File: src/rtl/video_pkg.sv
// Shared types for the video mode controller: resolution codes,
// window table, register addresses and controller states.
package video_pkg;

  typedef enum logic [1:0] {
    RES_256X192 = 2'd0,
    RES_320X200 = 2'd1,
    RES_320X240 = 2'd2,
    RES_360X288 = 2'd3
  } res_e;

  typedef enum logic [1:0] {
    ST_IDLE   = 2'd0,
    ST_PEND   = 2'd1,
    ST_SETTLE = 2'd2
  } vstate_e;

  localparam logic [1:0] ADDR_VCONFIG = 2'd0;
  localparam logic [1:0] ADDR_HINT    = 2'd1;
  localparam logic [1:0] ADDR_VINT_L  = 2'd2;
  localparam logic [1:0] ADDR_VINT_H  = 2'd3;

  typedef struct packed {
    logic [8:0] hbeg;
    logic [8:0] hend;
    logic [8:0] vbeg;
    logic [8:0] vend;
  } win_t;

  localparam win_t WIN_256X192 = '{
    hbeg: 9'd140, hend: 9'd396,
    vbeg: 9'd80,  vend: 9'd272
  };
  localparam win_t WIN_320X200 = '{
    hbeg: 9'd108, hend: 9'd428,
    vbeg: 9'd76,  vend: 9'd276
  };
  localparam win_t WIN_320X240 = '{
    hbeg: 9'd108, hend: 9'd428,
    vbeg: 9'd56,  vend: 9'd296
  };
  localparam win_t WIN_360X288 = '{
    hbeg: 9'd88,  hend: 9'd448,
    vbeg: 9'd32,  vend: 9'd320
  };

endpackage

File: src/rtl/video_mode_ctrl_if.sv
// CPU register write bus into the video mode controller.
interface video_mode_ctrl_if;
  logic       wr_en;
  logic [1:0] wr_addr;
  logic [7:0] wr_data;

  modport master (
    output wr_en,
    output wr_addr,
    output wr_data
  );

  modport slave (
    input wr_en,
    input wr_addr,
    input wr_data
  );
endinterface

File: src/rtl/video_res_lut.sv
// Resolution code to pixel window lookup, in hcount units.
module video_res_lut
  import video_pkg::*;
(
  input  logic [1:0] rres,
  output win_t       win
);

  always_comb begin
    win = WIN_256X192;
    unique case (res_e'(rres))
      RES_256X192: win = WIN_256X192;
      RES_320X200: win = WIN_320X200;
      RES_320X240: win = WIN_320X240;
      RES_360X288: win = WIN_360X288;
    endcase
  end

endmodule

File: src/rtl/video_mode_ctrl.sv
// Shadow/commit controller for raster video parameters with a
// post-resolution-change graphics mute window.
module video_mode_ctrl
  import video_pkg::*;
#(
  parameter int unsigned SETTLE_FRAMES = 1,
  parameter logic [1:0]  RES_DEFAULT   = 2'd0
) (
  input  logic       clk,
  input  logic       rst_n,
  input  logic       frame_stb,
  video_mode_ctrl_if.slave cpu,
  output logic [8:0] hpix_beg,
  output logic [8:0] hpix_end,
  output logic [8:0] vpix_beg,
  output logic [8:0] vpix_end,
  output logic [8:0] hpix_beg_ts,
  output logic [8:0] hpix_end_ts,
  output logic [8:0] vpix_beg_ts,
  output logic [8:0] vpix_end_ts,
  output logic [7:0] hint_beg,
  output logic [8:0] vint_beg,
  output logic       nogfx,
  output logic       pending,
  output logic       settling
);

  localparam logic [2:0] CNT_LOAD = 3'(SETTLE_FRAMES);

  logic [1:0] sh_rres_q, sh_rres_d;
  logic       sh_nogfx_q, sh_nogfx_d;
  logic [7:0] sh_hint_q, sh_hint_d;
  logic [8:0] sh_vint_q, sh_vint_d;
  logic [1:0] cm_rres_q, cm_rres_d;
  logic       cm_nogfx_q, cm_nogfx_d;
  logic [7:0] cm_hint_q, cm_hint_d;
  logic [8:0] cm_vint_q, cm_vint_d;
  logic       pend_q, pend_d;
  logic [2:0] cnt_q, cnt_d;
  vstate_e    state_q, state_d;
  logic       commit;
  logic       res_chg;
  win_t       win;

  always_ff @(posedge clk or negedge rst_n) begin
    if (!rst_n) begin
      sh_rres_q  <= RES_DEFAULT;
      sh_nogfx_q <= 1'b0;
      sh_hint_q  <= '0;
      sh_vint_q  <= '0;
      cm_rres_q  <= RES_DEFAULT;
      cm_nogfx_q <= 1'b0;
      cm_hint_q  <= '0;
      cm_vint_q  <= '0;
      pend_q     <= 1'b0;
      cnt_q      <= '0;
      state_q    <= ST_IDLE;
    end else begin
      sh_rres_q  <= sh_rres_d;
      sh_nogfx_q <= sh_nogfx_d;
      sh_hint_q  <= sh_hint_d;
      sh_vint_q  <= sh_vint_d;
      cm_rres_q  <= cm_rres_d;
      cm_nogfx_q <= cm_nogfx_d;
      cm_hint_q  <= cm_hint_d;
      cm_vint_q  <= cm_vint_d;
      pend_q     <= pend_d;
      cnt_q      <= cnt_d;
      state_q    <= state_d;
    end
  end

  always_comb begin
    sh_rres_d  = sh_rres_q;
    sh_nogfx_d = sh_nogfx_q;
    sh_hint_d  = sh_hint_q;
    sh_vint_d  = sh_vint_q;
    cm_rres_d  = cm_rres_q;
    cm_nogfx_d = cm_nogfx_q;
    cm_hint_d  = cm_hint_q;
    cm_vint_d  = cm_vint_q;
    pend_d     = pend_q;
    cnt_d      = cnt_q;
    state_d    = state_q;

    // Commit always takes the pre-write shadow.
    commit  = frame_stb && pend_q;
    res_chg = commit && (sh_rres_q != cm_rres_q);

    if (commit) begin
      cm_rres_d  = sh_rres_q;
      cm_nogfx_d = sh_nogfx_q;
      cm_hint_d  = sh_hint_q;
      cm_vint_d  = sh_vint_q;
    end

    if (cpu.wr_en) begin
      unique case (cpu.wr_addr)
        ADDR_VCONFIG: begin
          sh_rres_d  = cpu.wr_data[1:0];
          sh_nogfx_d = cpu.wr_data[5];
        end
        ADDR_HINT:   sh_hint_d = cpu.wr_data;
        ADDR_VINT_L: sh_vint_d[7:0] = cpu.wr_data;
        ADDR_VINT_H: sh_vint_d[8] = cpu.wr_data[0];
      endcase
    end

    if (commit) pend_d = cpu.wr_en;
    else if (cpu.wr_en) pend_d = 1'b1;

    unique case (state_q)
      ST_IDLE: begin
        if (cpu.wr_en) state_d = ST_PEND;
      end
      ST_PEND: begin
        if (res_chg) begin
          state_d = ST_SETTLE;
          cnt_d   = CNT_LOAD;
        end else if (commit) begin
          state_d = pend_d ? ST_PEND : ST_IDLE;
        end
      end
      ST_SETTLE: begin
        if (res_chg) begin
          cnt_d = CNT_LOAD;
        end else if (frame_stb) begin
          if (cnt_q <= 3'd1) begin
            cnt_d   = '0;
            state_d = pend_d ? ST_PEND : ST_IDLE;
          end else begin
            cnt_d = cnt_q - 3'd1;
          end
        end
      end
      default: state_d = ST_IDLE;
    endcase
  end

  video_res_lut u_lut (
    .rres (cm_rres_q),
    .win  (win)
  );

  assign hpix_beg    = win.hbeg;
  assign hpix_end    = win.hend;
  assign vpix_beg    = win.vbeg;
  assign vpix_end    = win.vend;
  assign hpix_beg_ts = win.hbeg;
  assign hpix_end_ts = win.hend;
  assign vpix_beg_ts = win.vbeg;
  assign vpix_end_ts = win.vend;
  assign hint_beg    = cm_hint_q;
  assign vint_beg    = cm_vint_q;
  assign settling    = (state_q == ST_SETTLE);
  assign pending     = pend_q;
  assign nogfx       = cm_nogfx_q | settling;

endmodule

File: src/flat_wrapper.sv
// flat-port wrapper written by rule: the top's interface ports become plain ports
module video_mode_ctrl_flat import video_pkg::*;
#(
  parameter int unsigned SETTLE_FRAMES = 1,
  parameter logic [1:0]  RES_DEFAULT   = 2'd0
)
  (clk, rst_n, frame_stb, hpix_beg, hpix_end, vpix_beg, vpix_end, hpix_beg_ts, hpix_end_ts, vpix_beg_ts, vpix_end_ts, hint_beg, vint_beg, nogfx, pending, settling, cpu_wr_en, cpu_wr_addr, cpu_wr_data);
  video_mode_ctrl_if cpu_i ();
  input  logic clk;
  input  logic rst_n;
  input  logic frame_stb;
  output logic [8:0] hpix_beg;
  output logic [8:0] hpix_end;
  output logic [8:0] vpix_beg;
  output logic [8:0] vpix_end;
  output logic [8:0] hpix_beg_ts;
  output logic [8:0] hpix_end_ts;
  output logic [8:0] vpix_beg_ts;
  output logic [8:0] vpix_end_ts;
  output logic [7:0] hint_beg;
  output logic [8:0] vint_beg;
  output logic nogfx;
  output logic pending;
  output logic settling;
  input wire logic [$bits(cpu_i.wr_en)-1:0] cpu_wr_en;
  input wire logic [$bits(cpu_i.wr_addr)-1:0] cpu_wr_addr;
  input wire logic [$bits(cpu_i.wr_data)-1:0] cpu_wr_data;
  assign cpu_i.wr_en = cpu_wr_en;
  assign cpu_i.wr_addr = cpu_wr_addr;
  assign cpu_i.wr_data = cpu_wr_data;
  video_mode_ctrl #(.SETTLE_FRAMES(SETTLE_FRAMES), .RES_DEFAULT(RES_DEFAULT)) u_core (.clk(clk), .rst_n(rst_n), .frame_stb(frame_stb), .cpu(cpu_i), .hpix_beg(hpix_beg), .hpix_end(hpix_end), .vpix_beg(vpix_beg), .vpix_end(vpix_end), .hpix_beg_ts(hpix_beg_ts), .hpix_end_ts(hpix_end_ts), .vpix_beg_ts(vpix_beg_ts), .vpix_end_ts(vpix_end_ts), .hint_beg(hint_beg), .vint_beg(vint_beg), .nogfx(nogfx), .pending(pending), .settling(settling));
endmodule
File: config.mk
export PLATFORM = ihp-sg13g2
export DESIGN_NAME = video_mode_ctrl_flat
export DESIGN_NICKNAME = d
export VERILOG_FILES = /design/src/rtl/video_pkg.sv /design/src/rtl/video_mode_ctrl_if.sv /design/src/rtl/video_res_lut.sv /design/src/rtl/video_mode_ctrl.sv /design/src/flat_wrapper.sv
export SDC_FILE = /design/constraint.sdc
export NUM_CORES = 1
export LEC_CHECK = 0
export BUFFER_PORTS_ARGS = -buffer_cell sg13g2_buf_2
export CORE_UTILIZATION = 48
export DETAILED_ROUTE_END_ITERATION = 8
export GPL_TIMING_DRIVEN = 0
export PLACE_DENSITY = 0.81
export SLEW_MARGIN = 10
export SYNTH_ARGS = -nofsm -noshare
export SYNTH_HDL_FRONTEND = slang
export SYNTH_HIERARCHICAL = 1
export SYNTH_SLANG_ARGS = --single-unit
File: constraint.sdc
create_clock -name clk -period 1.5 [get_ports clk]
set_clock_uncertainty 0.15 [all_clocks]
set_input_delay 0.075 -clock clk [delete_from_list [all_inputs] [get_ports clk]]
set_output_delay 0.075 -clock clk [all_outputs]
set_load 0.01 [all_outputs]
* Yosys cells after proc, flatten, opt, wreduce, memory -nomap -nowiden *
Cells that the tools add are included.

word-level totals
  register bits = 46
  bits of input ports = 14
  output and inout port bits = 92
  logic and storage cells = 59

cells by class
  add/subtract/negate cells = 1
  magnitude comparators = 1
  equal/unequal tests = 16
  muxes and demuxes = 16
  bitwise logic cells = 1
  reduce and logical (&&, ||, !) cells = 12

operators by type and width
  kind                   number
  $pmux W36 S4           1
  $mux W2                6
  $mux W3                4
  $eq A2 B2 Y1 const B   5
  $ne A2 B2 Y1 const B   4
  $reduce_and A2 Y1      4
  $eq A2 B1 Y1 const B   3
  $logic_not A2 Y1       3
  $pmux W2 S3            1
  $pmux W3 S2            1
  $reduce_and A5 Y1      1
  $le A3 B1 Y1 const B   1
  $mux W1                3
  $ne A3 B1 Y1 const B   1
  $ne A3 B3 Y1 const B   1
  $reduce_and A3 Y1      1
  $sub A3 B1 Y3 const B  1
  $logic_and A1 B1 Y1    2
  $ne A2 B1 Y1 const B   1
  $ne A2 B2 Y1           1
  $reduce_bool A2 Y1     1
  $or A1 B1 Y1           1

* Longest topological paths before layout *
Gate-level depths: netlist (run 1).

  depth in word-level cells = 7
  depth in mapped cells = 4
  mapped depth without buffers = 4

* Modules after synthesis *
The synthesis (run 1) kept the hierarchy.

by module, submodules not included
  module           times used  cells an instance  area an instance (µm²)  sequential area each (µm²)
  video_mode_ctrl  1           165                3654.2                  2253.5
  video_res_lut    1           38                 286.7                   0.0

* Worst setup path before layout (run 1) *
No wires, ideal clock.

  path kind = register to register
  from = reg u_core.cm_rres_q[1]
  to = reg u_core.cnt_q[0]
  setup time = 122 ps
  data arrival time = 861 ps
  data required time = 1228 ps
  slack = 367 ps
  stages on the path, launching flop included = 5
  buffers on the path = 0
  clock period less this slack = 1133 ps
  cell sequence = dfrbpq_1 xnor2_1 a21o_2 o21ai_1 mux2_1

on the way
  cells in the longest elaborated chain, start to end = 4
  elaborated cells between the ends (all ways) = 7
  those cells by class = eq/ne: 3; mux: 2; reduce/logical: 2

RTL lines
  item                                                               line                   source
  start, declared                                                    video_mode_ctrl.sv:34  logic [1:0] cm_rres_q, cm_rres_d;
  start signal, assigned                                             video_mode_ctrl.sv:63  cm_rres_q <= cm_rres_d;
  $ne A2 B2 Y1 *                                                     video_mode_ctrl.sv:88  res_chg = commit && (sh_rres_q != cm_rres_q);
  $logic_and A1 B1 Y1 *                                              video_mode_ctrl.sv:88
  $ne A3 B3 Y1 (no source line), or another cell as far along        n/a
  $reduce_and A3 Y1 (no source line) or $pmux W3 S2 (tied branches)  n/a
  end signal, assigned                                               video_mode_ctrl.sv:68  cnt_q <= cnt_d;
  end, declared                                                      video_mode_ctrl.sv:39  logic [2:0] cnt_q, cnt_d;

Every way passes the cells marked *; elsewhere a longest branch is shown, timed or not.
A chain may end at the register's enable or synchronous reset.

* Worst setup path after layout (run 1) *
Ends and elaborated chain as after synthesis.

==> qor.txt, run 1 <==
# rows -> 23
Port Buffers -> 71
Post-Place Setup Slack -> 0.169 ns
Tcrit/Tclk final -> 89.2%
largest net degree at the start of global routing -> 9
Tap Cells -> 0
Cells after Synth -> 203
CTS tree -> done
total die area -> 15,800 µm²
CTS H-tree depth -> 3
status -> complete, no violations
Fin Setup TNS -> 0 ns
RePlAce Congestion -> 0.483
Slew headroom -> 82.9%
fmax -> 748 MHz
Hold Vio Cnt, Final -> 0
Die W -> 126 µm
crit end category -> register
Post-DRT Antenna Nets -> 0
area leader, netlist -> dfrbpq_1
Seq/Total Area, Yosys -> 57.2%
via count -> 1,563
Total GRT Usage -> 6.94%
Worst Max-Slew Pin Slew -> 0.428 ns
Yosys cell types -> 27
total gr overflow -> 0
Register Area -> 2250 µm²
DRC errors left -> 0
unrepaired setup endpoints after global routing -> no
drt total wl -> 7980 µm
Max Slew Vio Count -> 0
DRT Pass-1 Iters -> 4
root buf cell -> buf_4
Synth top cells by count -> buf_1, dfrbpq_1, mux2_1, inv_1, o21ai_1
vias in the first global route -> 1,616
die height -> 126 µm
Filler Cells Inserted -> 406
Power, Total -> 3.65 mW
Mapped Area -> 3940 µm²
fraction of layout cells with a size suffix above 1 -> 26.0%
critical path type -> reg -> reg
Area growth, synth to finish -> 29.7%
Post-CTS Setup Inserts -> 0
max-fanout violation count -> 0
TritonCTS buffer count -> 9
leakage power -> 201 nW
Final #Nets -> 337
top post-synthesis cells by area -> dfrbpq_1, mux2_1, buf_1
antenna violations before repair -> 0
post-DP HPWL -> 6590 µm
final worst path period need -> 1.34 ns
clock sink count -> 46
Crit Path Max Fanout -> 8
worst setup slack after layout -> 0.163 ns
top-area cell type share of the netlist area -> 57.2%
syn_area_per_cell -> 19.4 µm²
main flop type after synthesis -> dfrbpq_1
Clock transition at path regs -> 0.04 ns
Clock Latency Late Sink -> 0.22 ns
Multi-input gate area -> 1150 µm²
Final setup viols -> 0
starting density of the core -> 50.2%
iteration-0 DRC count of the detailed router -> 73
Critical Path Start Type -> register
average vias per placed instance -> 4.84
Power per Cell Area -> 715 nW/µm²
most frequent cell after synthesis -> buf_1
n_diodes -> 0
Synth Register Bits -> 46
clk buf depth -> 2
max_cap viols -> 0
CP arrival -> 1.30 ns
first-pass GRT wire length -> 11,800 µm
Ports -> 106
peak supply drop -> 0.00421 V
Core Footprint -> 7850 µm²
Synth warnings -> 5
final design utilization -> 65.1%
Critical Path RT -> 1.46 ns
HP Class -> in -> async
drt wl/cell -> 24.7 µm
## metrics by stage
stage          std cells  hold slack (ns)  instance area, µm²
2_1_floorplan        218           0.0220                4050
3_3_place_gp         289            0.117                4690
3_5_place_dp         300            0.131                4770
4_1_cts              323           0.0244                5110
5_1_grt              323           0.0287                5110
6_report             323           0.0225                5110
## worst paths after layout
kind                                           from            endpoint  slack (ns)  cells after the start
worst max-delay path            u_core/cm_rres_q[1]     u_core/cnt_q[0]        0.16                      5
worst min-delay path                          rst_n  u_core/vint_beg[5]        0.02                      2
worst max register to register  u_core/cm_rres_q[1]     u_core/cnt_q[0]        0.16                      5
worst min register to register      u_core/cnt_q[2]     u_core/cnt_q[2]        0.14                      2
max in group asynchronous                     rst_n  u_core/vint_beg[6]        0.62                      4
min in group clk                    u_core/cnt_q[2]     u_core/cnt_q[2]        0.14                      2
## state kept, by name, indices dropped and copies added (netlist names)
name               count
u_core/sh_nogfx_q      1
u_core/sh_vint_q       9
u_core/cnt_q           3
u_core/vint_beg        9
u_core/cm_nogfx_q      1
u_core/state_q         2
u_core/pending         1
u_core/sh_rres_q       2
u_core/cm_rres_q       2
u_core/hint_beg        8
u_core/sh_hint_q       8
## cells in the final DEF, fill, tap and decap left out
cell type and instances:
nand2_2 1, or2_1 2, nor3_1 1, buf_2 71
nor2b_2 1, a22oi_1 1, buf_4 9, nand3_1 3
nand3b_1 2, xnor2_1 2, mux2_1 41, nor3_2 1
dfrbpq_1 46, tiehi 4, inv_1 10, nand2b_1 1
and2_1 2, a21oi_1 3, xor2_1 1, nor2b_1 3
buf_1 77, a21o_1 1, tielo 13, a221oi_1 1
nand2_1 3, dlygate4sd3_1 12, nor2_1 3, nand4_1 1
a21o_2 1, o21ai_1 6
## worst max-delay path, cell delays in order, from the launching register on
cell      delay (ns)
dfrbpq_1        0.21
buf_1           0.17
xnor2_1         0.11
a21o_2          0.19
o21ai_1         0.19
mux2_1          0.20
## routing by layer
layer / vias up / wire (µm) / global-route usage, %
Metal4: 0 / 94 / 0
Metal1: 876 / - / -
Metal2: 664 / 4900 / 19.8
Metal5: - / 0 / 0
Metal3: 23 / 2990 / 9.35
## power by group
part	total, mW	switching, mW	internal [mW]
combinational	1.05	0.489	0.561
clock	0.466	0.242	0.224
sequential	2.14	0.113	2.02
## layout make-up
type / instances / area share [%]
buffer: 66 / 9.37
sequential: 46 / 44.1
inverter: 8 / 0.852
multi-input combinational: 81 / 22.5
clock buffer: 9 / 2.56
timing repair buffer: 94 / 18.0
clock inverter: 2 / 0.213
tie: 17 / 2.41
## cell families (layout without fill, tap and decap cells)
group           after synthesis  after routing  synth area share (%)
buf+inv                      74            179                  13.3
flops                        46             46                  57.2
mux                          41             41                  18.9
simple gates                 24             24                  5.80
compound gates               13             13                  3.41
xor+xnor                      3              3                  1.10
other cells                   2             17                 0.368
## repair_timing
item	in CTS	in global routing
hold endpoints to repair	22	0
hold buffers	12	0
endpoints found under the setup margin	0	0
resized for setup	0	0
Note: power is estimated with default switching activity, not from simulation.
==> run 2: changes to the inputs <==
--- a/config.mk
+++ b/config.mk
@@ -6,6 +6,7 @@
 export NUM_CORES = 1
 export LEC_CHECK = 0
 export BUFFER_PORTS_ARGS = -buffer_cell sg13g2_buf_2
+export CORE_ASPECT_RATIO = 1.25
 export CORE_UTILIZATION = 48
 export DETAILED_ROUTE_END_ITERATION = 8
 export GPL_TIMING_DRIVEN = 0
==> run 2 against run 1 <==
Critical endpoint unchanged. Utilization down 0.36 points. Cell count increased by 0.62%. Via count is 1.8% higher. Sequential cell count unchanged. Non-clock buffer count grew 2. Total power up 0.41%. Sequential share of layout area is 0.20 points lower. Combinational power hardly changed. Worst hold slack improved by 0.0063 ns.
==> qor.txt, run 2 (synthesized netlist as in run 1, its figures left out) <==
status -> complete, no violations
# rows -> 26
antenna violations before repair -> 0
CP arrival -> 1.31 ns
max-fanout violation count -> 0
Core Footprint -> 7930 µm²
average vias per placed instance -> 4.90
Clk network pwr share -> 13.0%
Fin Setup TNS -> 0 ns
iteration-0 DRC count of the detailed router -> 81
Crit Path Max Fanout -> 8
Final Instance Area -> 5130 µm²
Reg2Reg Depth -> 5
root buf cell -> buf_4
CTS tree -> done
Slew headroom -> 83.6%
Clock transition at path regs -> 0.04 ns
P_int -> 2.82 mW
n_diodes -> 0
Final #Nets -> 339
critical path type -> reg -> reg
switching share of power -> 23.3%
Post-CTS Setup Inserts -> 0
drt total wl -> 7840 µm
largest net degree at the start of global routing -> 9
clk buf depth -> 2
most common cell after layout, fill and taps aside -> buf_1
Critical Path RT -> 1.46 ns
Final setup viols -> 0
Port Buffers -> 71
TritonCTS buffer count -> 9
RePlAce Congestion -> 0.578
Ports -> 106
most frequent cells in the layout -> buf_1, buf_2, dfrbpq_1
starting density of the core -> 49.7%
fmax -> 745 MHz
leakage power -> 212 nW
Tcrit/Tclk final -> 89.5%
HP Class -> in -> async
Filler Cells Inserted -> 381
drt wl/cell -> 24.1 µm
first-pass GRT wire length -> 11,600 µm
Critical Path Start Type -> register
sequential power share -> 58.4%
final worst path period need -> 1.34 ns
Sw Pwr -> 0.853 mW
Max Slew Vio Count -> 0
clock sink count -> 46
reg-to-reg slack, setup -> 0.16 ns
placed inst area -> 4780 µm²
fraction of layout cells with a size suffix above 1 -> 25.8%
Hold Vio Cnt, Final -> 0
worst setup slack after layout -> 0.157 ns
Power, Total -> 3.67 mW
CTS H-tree depth -> 3
max_cap viols -> 0
post-cts resize count -> 0
Tap Cells -> 0
post-DP HPWL -> 6320 µm
Area growth, synth to finish -> 30.3%
Power per Cell Area -> 715 nW/µm²
Die W -> 116 µm
Clock Latency Late Sink -> 0.22 ns
DRT Pass-1 Iters -> 4
peak supply drop -> 0.00786 V
Post-DRT Antenna Nets -> 0
vias in the first global route -> 1,617
total die area -> 15,800 µm²
Post-Place Setup Slack -> 0.180 ns
DRC errors left -> 0
die height -> 136 µm
Total GRT Usage -> 6.86%
CP endpoint -> u_core/cnt_q[0]
Worst Max-Slew Pin Slew -> 0.412 ns
FF-to-FF End -> u_core/cnt_q[0]
crit end category -> register
total gr overflow -> 0
Comb pwr share -> 28.6%
Reg-to-Reg Start -> u_core/cm_rres_q[1]
crit path from -> u_core/cm_rres_q[1]
via count -> 1,591
unrepaired setup endpoints after global routing -> no
run 2: cell types whose count changed in the layout (fill, tap and decap cells not counted):
cell | before | now
dlygate4sd3_1 | 12 | 13
buf_1 | 77 | 78
run 2: power by group through the flow:
stage / clock network [mW] / registers (mW) / logic, mW
6_report: 0.477 / 2.14 / 1.05
5_1_grt: 0.539 / 2.17 / 1.14
4_1_cts: 0.489 / 2.15 / 1.06
3_5_place_dp: 0 / 2.16 / 1.03
3_3_place_gp: 0 / 2.17 / 0.981
2_1_floorplan: 0 / 2.17 / 0.529
run 2: how the worst min path moves through the flow:
stage | from | endpoint | slack (ns) | cells past startpoint
after floorplan | rst_n | u_core/cm_nogfx_q | 0.02 | 0
after global placement | u_core/cnt_q[2] | u_core/cnt_q[2] | 0.12 | 2
after detailed placement | cpu_wr_data[4] | u_core/sh_vint_q[4] | 0.12 | 2
after CTS | rst_n | u_core/pending | 0.03 | 2
after global routing | rst_n | u_core/pending | 0.04 | 2
final | rst_n | u_core/pending | 0.03 | 2
run 2: cell type report:
class                      instances  area (µm²)  share of cell area [%]
tie                               17         123                    2.40
timing repair buffer              96         943                    18.4
clock inverter                     2        10.9                   0.212
clock buffer                       9         131                    2.54
buffer                            66         479                    9.33
multi-input combinational         81        1150                    22.4
inverter                           8        43.5                   0.848
sequential                        46        2250                    43.9
run 2: worst max-delay path, cell delays in order (launching register included):
cell and delay, ns:
dfrbpq_1 0.21, buf_1 0.16, xnor2_1 0.11, a21o_2 0.19
o21ai_1 0.20, mux2_1 0.21
run 2: per-layer routing:
metal / part of all wire [%] / routed length (µm) / track usage (%) / vias up
Metal5: 0 / 0 / 0 / -
Metal1: - / - / - / 880
Metal3: 38 / 3010 / 9.74 / 15
Metal2: 61 / 4760 / 19.2 / 696
Metal4: 0.83 / 65 / 0 / 0
run 2: repair_timing:
action | in CTS | in global routing
endpoints found under the hold margin | 21 | 0
hold buffers | 13 | 0
endpoints found under the setup margin | 0 | 0
run 2: metrics by stage:
step / std cells / utilization, % / hold WS [ns]
after floorplan: 218 / - / 0.0220
after global placement: 289 / 59.2 / 0.116
after detailed placement: 301 / 60.3 / 0.123
after CTS: 325 / 64.8 / 0.0309
after global routing: 325 / 64.8 / 0.0353
final: 325 / 64.8 / 0.0288
